===== config.mk =====
export PLATFORM = asap7
export DESIGN_NAME = im_access_arbiter
export DESIGN_NICKNAME = d
export VERILOG_FILES = /design/src/rtl/im_access_arbiter.sv
export SDC_FILE = /design/constraint.sdc
export NUM_CORES = 1
export LEC_CHECK = 0
export ABC_CLOCK_PERIOD_IN_PS = 400
export BUFFER_PORTS_ARGS = -buffer_cell BUFx2_ASAP7_75t_R
export CAP_MARGIN = 20
export CORE_ASPECT_RATIO = 0.75
export CORE_UTILIZATION = 30
export CORNER = BC
export CTS_BUF_LIST = BUFx4_ASAP7_75t_R BUFx8_ASAP7_75t_R BUFx16f_ASAP7_75t_R
export CTS_CLUSTER_DIAMETER = 50
export DETAILED_ROUTE_END_ITERATION = 10
export GPL_ROUTABILITY_DRIVEN = 0
export PLACE_DENSITY_LB_ADDON = 0.08
export SLEW_MARGIN = 0
export SYNTH_ARGS = -nofsm -noshare
export SYNTH_HDL_FRONTEND = slang
export SYNTH_SLANG_ARGS = --single-unit
export TNS_END_PERCENT = 30

===== constraint.sdc =====
# times in ps, capacitances in fF
create_clock -name clk -period 400 [get_ports clk]
set_input_delay 60 -clock clk [delete_from_list [all_inputs] [get_ports clk]]
set_output_delay 60 -clock clk [all_outputs]
set_load 2 [all_outputs]

===== src/rtl/im_access_arbiter.sv =====
// im_access_arbiter: shares single-port instruction memory between fetch and loader
// Loader has priority; a saturating starve counter forces a fetch grant after STARVE_LIMIT loader wins.
module im_access_arbiter #(
   parameter int AW           = 8,
   parameter int DW           = 32,
   parameter int STARVE_LIMIT = 4
) (
   input  logic          clk,
   input  logic          reset,
   input  logic          f_req,
   input  logic [AW-1:0] f_addr,
   output logic          f_ack,
   output logic [DW-1:0] f_rdata,
   input  logic          l_req,
   input  logic          l_we,
   input  logic [AW-1:0] l_addr,
   input  logic [DW-1:0] l_wdata,
   output logic          l_ack,
   output logic [DW-1:0] l_rdata,
   output logic [AW-1:0] mem_addr,
   output logic          mem_we,
   output logic [DW-1:0] mem_wdata,
   input  logic [DW-1:0] mem_rdata,
   output logic          busy
);
   localparam int CW = STARVE_LIMIT < 1 ? 1 : $clog2(STARVE_LIMIT + 1);
   localparam logic [CW-1:0] LIM = CW'(STARVE_LIMIT);
   typedef enum logic [1:0] {IDLE, ACCESS, RESP} state_t;
   state_t r_state, w_next;
   logic [CW-1:0] r_cnt;
   logic [AW-1:0] r_addr;
   logic [DW-1:0] r_wdata, r_rdata;
   logic r_we, r_owner;
   logic w_any, w_fwin;
   assign w_any  = f_req | l_req;
   // with STARVE_LIMIT = 0 the counter never reaches a forcing value
   assign w_fwin = f_req & (~l_req | ((STARVE_LIMIT != 0) && (r_cnt == LIM)));
   always_ff @(posedge clk)
      if (reset) r_state <= IDLE;
      else r_state <= w_next;
   always_comb
      w_next = r_state == IDLE ? (w_any ? ACCESS : IDLE) : r_state == ACCESS ? RESP : IDLE;
   always_comb begin
      mem_we = (r_state == ACCESS) & r_we;
      f_ack  = (r_state == RESP) & ~r_owner;
      l_ack  = (r_state == RESP) & r_owner;
      busy   = r_state != IDLE;
   end
   always_ff @(posedge clk)
      if (reset) begin
         r_cnt   <= '0;
         r_addr  <= '0;
         r_wdata <= '0;
         r_rdata <= '0;
         r_we    <= 1'b0;
         r_owner <= 1'b0;
      end else begin
         if (r_state == IDLE && w_any) begin
            r_owner <= ~w_fwin;
            r_addr  <= w_fwin ? f_addr : l_addr;
            r_we    <= ~w_fwin & l_we;
            r_wdata <= w_fwin ? '0 : l_wdata;
            r_cnt   <= (f_req & l_req & ~w_fwin) ? (r_cnt == LIM ? r_cnt : r_cnt + 1'b1) : '0;
         end
         if (r_state == ACCESS) r_rdata <= r_we ? '0 : mem_rdata;
      end
   assign mem_addr  = r_addr;
   assign mem_wdata = r_wdata;
   assign f_rdata   = r_rdata;
   assign l_rdata   = r_rdata;
endmodule


# Word level (Yosys, flattened, before mapping)
# Cells that the tools add are included.
# totals
ff_bits	79
latchBits	0
ram_bits	0
romBits	0
inputBits	85
output_inout_bits	108
memories	0
# op_classes
addsub	1
n_mul	0
div	0
magnitude_cmp	0
n_eq_ne	4
n_shift	0
mux	8
n_bitwise	12
n_reduce_logical	4
# ops
cell	count
2-to-1 mux 32 bit	2
2-to-1 mux 8 bit	1
AND 1 bit	7
2-to-1 mux 3 bit	2
2-to-1 mux 2 bit	2
adder 3 x 1 -> 3 bit (second input constant)	1
equality test 3 bit (second input constant)	1
NOT 1 bit	3
equality test 2 x 1 -> 1 bit (second input constant)	1
equality test 2 bit (second input constant)	1
logical NOT 2 bit	1
inequality test 2 bit (second input constant)	1
bitwise OR 1 bit	2
AND reduction 2 bit	1
nonzero test 2 bit	1
logical AND 1 bit	1
2-to-1 mux 1 bit	1

# Longest topological paths before layout
# Gate-level depths: netlist (run 1).
# logic_depth
depth_word	7
depth_mapped	6
mapped_depth_nobuf	4

# Least setup slack after synthesis (run 1)
# OpenSTA, ideal clock, no wires.
# synth_timing
path_kind	input-to-reg
startpoint	in f_req
endpoint	reg r_wdata[0] (netlist: mem_wdata[0])
setup_time_ps	15.0
arrival_ps	156.5
setup_slack_ps	228.5
path_stages	6
n_path_buf	2
cell_sequence	AND2x4 > AO32x1 > BUFx6f > BUFx12f > OAI22x1 > AND2x2
# synth_between
elab_chain_len	2
word_cells_on_any_way	4
cone_classes	1 x mux; 2 x bitwise; 1 x reduce/logical
# synth_rtl
element	line_no	source
start: declaration	10	input logic f_req,
AND 1 bit / bitwise OR 1 bit (equally long branches)	37, 35	
2-to-1 mux 32 bit / logical AND 1 bit (equally long branches)	62, 58	
end signal: assignment	62	r_wdata <= w_fwin ? '0 : l_wdata;
end: declaration	32	logic [DW-1:0] r_wdata, r_rdata;
# Parallel ways exist; a longest one is shown, timed or not.
# A chain may end at the register's enable or synchronous reset.

# Worst setup path in the final report (run 1)
# layout_timing
startpoint	reg r_state[0]
endpoint	out mem_we
# layout_between
elab_chain_len	2
# layout_rtl
element	line_no	source
start: declaration	29	state_t r_state, w_next;
start signal: assignment	40	else r_state <= w_next;
equality test 2 x 1 -> 1 bit	44	mem_we = (r_state == ACCESS) & r_we;
AND 1 bit	44	
end: declaration	21	output logic mem_we,
# Every way passes these cells.

==> results.py, run 1 <==
metrics = {
    "status": {
        "status": "completed",
    },
    "die": {
        "initial_core_util_pct": 30.6,
        "dieArea_sq_um": 235,
        "io_pins": 193,
        "rows": 42,
        "die_w_um": 17.4,
        "die_h_um": 13.5,
        "coreArea_sq_um": 173,
    },
    "power_and_ir_drop": {
        "netSwitchingFraction_pct": 29.0,
        "p_comb_share_pct": 24.8,
        "seqPwrFrac_pct": 48.0,
        "powerDensity_nw_per_um2": 10700,
        "p_leak_nw": 39.2,
        "power_switching_uw": 205,
        "p_total_uw": 706,
        "peakVddDrop_mv": 3.10,
        "internal_power_uw": 501,
        "p_clk_share_pct": 27.2,
    },
    "yosys": {
        "synth_cell_types": 21,
        "syn_area_sq_um": 53.1,
        "yosys_warnings": 1,
        "ys_ff_latch": 79,
        "yosysSeqAreaShare_pct": 43.4,
        "syn_avg_cell_area_sq_um": 0.126,
        "synth_cells": 420,
        "syn_nets": 505,
    },
    "cts": {
        "cts.sinks": 79,
        "clock_latency_ps": 47,
        "cts_setup_buffers": 0,
        "post_cts_resized": 0,
        "cts_buffers": 9,
        "htree_levels": 3,
        "clockBufferDepth": 2,
        "tritoncts": "built",
        "clk_pin_slew_ps": 19,
        "hold_buffers": 0,
        "root_buffer": "BUFx4",
    },
    "grt": {
        "grt_pass1_wl_um": 1890,
        "grt.total_usage_pct": 6.31,
        "grt_pass1_vias": 3973,
        "grt_overflow_total": 0,
        "grt_max_degree": 79,
    },
    "setup_path": {
        "crit_fanout": 33,
        "worstRegToRegCells": 4,
        "crit_chain": "INVx1 -> NAND2x1 -> NOR2x1 -> BUFx2",
        "r2r_setup_slack_ps": 165,
        "critical_path.slowest_cell": "NAND2x1",
        "crit_arrival_ps": 216,
        "crit_path_start_kind": "register",
        "reg2reg_from": "r_state[1]$_SDFF_PP0_",
        "max_stage_delay_ps": 68,
        "path_class": "reg2out",
        "crit_required_ps": 340,
        "cp-end-kind": "output pin",
        "rr_endpoint": "r_cnt[1]$_SDFFE_PP0P_",
    },
    "hold_path": {
        "hold_depth": 2,
        "whs_endpoint": "f_rdata[22]$_SDFFE_PP0P_",
        "worstHoldStart": "mem_rdata[22]",
        "hp-class": "in2reg",
    },
    "routing": {
        "wl_per_cell_um": 1.86,
        "first_pass_iters": 4,
        "drt_iter0_drc": 101,
        "routed_via_density": 6.05,
        "num_vias": 3958,
        "drtAntennaViolNets": 0,
        "routed_wirelength_um": 1220,
        "post-route-drc-count": 0,
    },
    "timing": {
        "maxSlewViolCount": 0,
        "period_minus_slack_ps": 276,
        "fin_crit_sh_pct": 69.1,
        "finalClockSkew_ps": 2.22,
        "setup_violations": 0,
        "fmax_ghz": 3.62,
        "tightest_slew_ps": 155,
        "relSlewSlack_pct": 51.5,
        "setup_tns_ps": 0,
        "timing.hold.ws_ps": 22.2,
        "finalHoldViolCount": 0,
        "rsz0062_at_grt": "no",
    },
    "layout": {
        "final_nets": 651,
        "layout_commonest_cell": "BUFx2",
        "area_growth_pct": 23.9,
        "antennaDiodeCount": 0,
        "drive_gt1_share_pct": 48.4,
        "layout_common_cells": "BUFx2 (192), INVx1 (89), DFFHQNx1 (79), AND2x2 (36), NAND2x1 (36)",
    },
    "place": {
        "io_buffers": 192,
        "dp_hpwl_um": 885,
    },
    "job": {
        "cap_viol_max_count": 0,
    },
}
-- stage by stage --
step	instance area, sq um	setup slack (ps)	std cells	utilization, %
2_1_floorplan	53.1	228	420	-
3_3_place_gp	64.1	134	639	37.0
3_5_place_dp	64.1	133	639	37.0
4_1_cts	65.7	117	654	37.9
5_1_grt	65.7	108	654	37.9
6_report	65.7	124	654	37.9
-- layer usage --
metal  vias up  global-route usage, %  routed length (um)
M3         257                   10.2                 467
M6           0                      0                   0
M2        1975                   14.0                 500
M7           -                      0                   0
M4         108                   3.82                 142
M1        1618                      -                   -
M5           0                   3.49                 108
-- critical path, delay by kind of cell (launching register included) --
| family | cells | cell delay [ps] |
|---|---|---|
| flip-flops | 1 | 48 |
| buffers and inverters | 2 | 33 |
| AND/OR/NAND/NOR | 2 | 85 |
-- power by group through the flow --
stage	Sequential [mW]	Combinational [mW]	Clock [mW]
after global placement	0.350	0.177	0
after floorplan	0.349	0.137	0
after detailed placement	0.350	0.177	0
after CTS	0.339	0.178	0.200
final	0.339	0.175	0.192
after global routing	0.340	0.185	0.207
-- kinds of logic after synthesis --
kind of cell	count (synthesis)	share of synthesized area (%)
buffers and inverters	150	18.5
AO/OA/AOI/OAI	101	23.0
AND/OR/NAND/NOR	90	15.1
flip-flops	79	43.4
-- Yosys cell counts --
cell type / instances / area share (%)
INVx1: 89 / 7.3
DFFHQNx1: 79 / 43
BUFx2: 44 / 6.0
AND2x2: 36 / 5.9
NAND2x1: 36 / 5.9
AO32x1: 33 / 7.3
OAI22x1: 33 / 9.1
OA21x2: 22 / 4.2
NOR2x1: 10 / 1.6
AO21x1: 8 / 1.3
BUFx3: 7 / 1.2
BUFx12f: 6 / 3.0
AND3x1: 4 / 0.66
OA211x2: 4 / 0.88
BUFx6f: 3 / 0.82
AND2x4: 1 / 0.27
AND3x2: 1 / 0.19
AND4x1: 1 / 0.19
AND5x1: 1 / 0.22
BUFx5: 1 / 0.22
OAI21x1: 1 / 0.22
-- cell type report --
cell class | instances | area (sq um)
clock buffers | 12 | 1.44
clock inverters | 3 | 0.204
fillers | 893 | 108
inverters | 89 | 3.89
multi-input cells | 191 | 20.2
flip-flops and latches | 79 | 23.0
well taps | 84 | 2.45
repair buffers | 196 | 14.5
-- worst max path at each step --
stage	start	slack, ps	endpoint	depth (start not counted)
after floorplan	f_req	228	mem_wdata[0]$_SDFFE_PP0P_	6
after global placement	f_req	134	r_cnt[1]$_SDFFE_PP0P_	5
after detailed placement	f_req	133	r_cnt[1]$_SDFFE_PP0P_	5
after CTS	r_state[0]$_SDFF_PP0_	117	mem_we	4
after global routing	r_state[0]$_SDFF_PP0_	108	mem_we	4
final	r_state[0]$_SDFF_PP0_	124	mem_we	4
-- registers in the layout (all words and copies together) (netlist names) --
register and cells:
f_rdata 32, mem_wdata 32, mem_addr 8, r_cnt 3, r_state 2, r_owner 1, r_we 1
(Power assumes the default switching activity.)
==> run 2, diff against run 1 <==
--- a/config.mk
+++ b/config.mk
@@ -5,7 +5,7 @@
 export SDC_FILE = /design/constraint.sdc
 export NUM_CORES = 1
 export LEC_CHECK = 0
-export ABC_CLOCK_PERIOD_IN_PS = 400
+export ABC_CLOCK_PERIOD_IN_PS = 230
 export BUFFER_PORTS_ARGS = -buffer_cell BUFx2_ASAP7_75t_R
 export CAP_MARGIN = 20
 export CORE_ASPECT_RATIO = 0.75
==> constraint.sdc (replaced) <==
# times in ps, capacitances in fF
create_clock -name clk -period 230 [get_ports clk]
set_input_delay 34.5 -clock clk [delete_from_list [all_inputs] [get_ports clk]]
set_output_delay 34.5 -clock clk [all_outputs]
set_load 2 [all_outputs]
==> run 2 against run 1 <==
Largest cell class unchanged. First-iteration DRC count down 27%. Global-route usage up 0.096 points. Critical path depth up 1. Critical endpoint is now mem_wdata[5]$_SDFFE_PP0P_. Die area unchanged.
==> results.py, run 2 (same netlist as run 1, synthesis figures left out) <==
metrics = {
    "layout": {
        "area_growth_pct": 29.3,
        "final_nets": 688,
        "fillers": 895,
        "drive_gt1_share_pct": 51.6,
        "final_util_pct": 39.6,
        "layout_commonest_cell": "BUFx2",
        "layout_common_cells": "BUFx2 (224), INVx1 (89), DFFHQNx1 (79), AND2x2 (36), NAND2x1 (36)",
        "fin_area_sq_um": 68.6,
        "antennaDiodeCount": 0,
    },
    "die": {
        "die_w_um": 17.4,
        "initial_core_util_pct": 30.6,
        "rows": 42,
        "coreArea_sq_um": 173,
        "die_h_um": 13.5,
        "io_pins": 193,
        "dieArea_sq_um": 235,
    },
    "cts": {
        "cts_buffers": 9,
        "htree_levels": 3,
        "root_buffer": "BUFx4",
        "cts.sinks": 79,
        "cts_setup_buffers": 0,
        "clockBufferDepth": 2,
        "clk_pin_slew_ps": 18,
        "post_cts_resized": 0,
        "hold_buffers": 32,
        "clock_latency_ps": 48,
        "tritoncts": "built",
    },
    "timing": {
        "fin_crit_sh_pct": 85.8,
        "rsz0062_at_grt": "no",
        "finalHoldViolCount": 0,
        "relSlewSlack_pct": 65.2,
        "setup_tns_ps": 0,
        "tightest_slew_ps": 111,
        "setup_violations": 0,
        "finalClockSkew_ps": 3.08,
        "maxSlewViolCount": 0,
        "fmax_ghz": 5.07,
        "period_minus_slack_ps": 197,
        "setup_slack_ps": 32.6,
    },
    "power_and_ir_drop": {
        "p_leak_nw": 41.1,
        "powerDensity_nw_per_um2": 17800,
        "peakVddDrop_mv": 5.20,
    },
    "hold_path": {
        "hp-class": "in2reg",
        "worstHoldStart": "reset",
    },
    "routing": {
        "wl_per_cell_um": 1.79,
        "highest_layer": "M5",
        "wirelength_m2_um": 487,
        "drt_iter0_drc": 74,
        "routed_wirelength_um": 1240,
        "num_vias": 4144,
        "first_pass_iters": 4,
        "drtAntennaViolNets": 0,
        "wl_m3_um": 503,
        "routed_via_density": 6.00,
        "post-route-drc-count": 0,
        "m4_length_um": 151,
    },
    "place": {
        "placed_area_sq_um": 64.8,
        "pre_cts_slack_ps": 37.3,
        "dp_hpwl_um": 887,
        "io_buffers": 192,
    },
    "grt": {
        "grt_pass1_wl_um": 1930,
        "grt_pass1_vias": 4161,
        "grt_overflow_total": 0,
        "grt.total_usage_pct": 6.40,
        "grt_max_degree": 79,
    },
    "status": {
        "status": "completed",
    },
    "job": {
        "cap_viol_max_count": 0,
    },
    "setup_path": {
        "crit_arrival_ps": 243,
        "cp_num_buf_inv": 1,
        "crit_chain": "OA211x2 -> BUFx6f -> NAND2x1 -> OAI22x1 -> AND2x2",
        "crit_family": "compound AO/OA/AOI/OAI gates",
        "cp-end-kind": "register",
        "crit_required_ps": 276,
        "max_stage_delay_ps": 49,
        "crit_path_start": "r_state[1]$_SDFF_PP0_",
        "reg2reg_from": "r_state[1]$_SDFF_PP0_",
        "crit_fanout": 51,
        "critical_path.slowest_cell": "DFFHQNx1",
        "path_class": "reg2reg",
        "crit_path_start_kind": "register",
    },
}
==> run 2: cell count changes in the layout (fill, tap and decap cells not counted), sizes merged <==
cell  delta
BUF     +36
INV      +1
==> run 2: final cells by class <==
class | count | area, sq um | share of cell area [%]
clock buffers | 11 | 1.20 | 1.74
clock inverters | 4 | 0.262 | 0.382
inverters | 89 | 3.89 | 5.67
multi-input cells | 191 | 20.2 | 29.4
flip-flops and latches | 79 | 23.0 | 33.6
well taps | 84 | 2.45 | 3.57
repair buffers | 233 | 17.6 | 25.6
==> run 2: worst register-to-register path, stage delays in order (launching register included) <==
cell      delay, ps
DFFHQNx1         49
OA211x2          40
BUFx6f           25
NAND2x1          53
OAI22x1          11
AND2x2           18
==> run 2: worst paths after layout <==
path / slack (ps) / depth (start not counted) / endpoint
max: 33 / 5 / mem_wdata[5]$_SDFFE_PP0P_
min: 6 / 3 / r_state[1]$_SDFF_PP0_
max reg2reg: 33 / 5 / mem_wdata[5]$_SDFFE_PP0P_
min reg2reg: 48 / 2 / mem_wdata[31]$_SDFFE_PP0P_
==> run 2: layer usage <==
metal / track usage, % / vias to the layer above
M7: 0 / -
M4: 4.00 / 109
M6: 0 / 0
M2: 13.4 / 2057
M3: 11.2 / 286
M1: - / 1692
M5: 3.15 / 0
==> run 2: through the flow <==
step	instances	hold slack, ps	total power [mW]
2_1_floorplan	420	37.1	0.844
3_3_place_gp	644	47.6	0.920
3_5_place_dp	644	47.7	0.919
4_1_cts	691	4.34	1.23
5_1_grt	691	2.43	1.27
6_report	691	6.16	1.22
==> run 2: report_power, final <==
group          internal [mW]  switching [mW]  leakage [nW]  total [mW]
sequential             0.570          0.0199          12.9       0.589
combinational          0.157           0.164          27.1       0.321
clock                  0.130           0.180          1.08       0.311
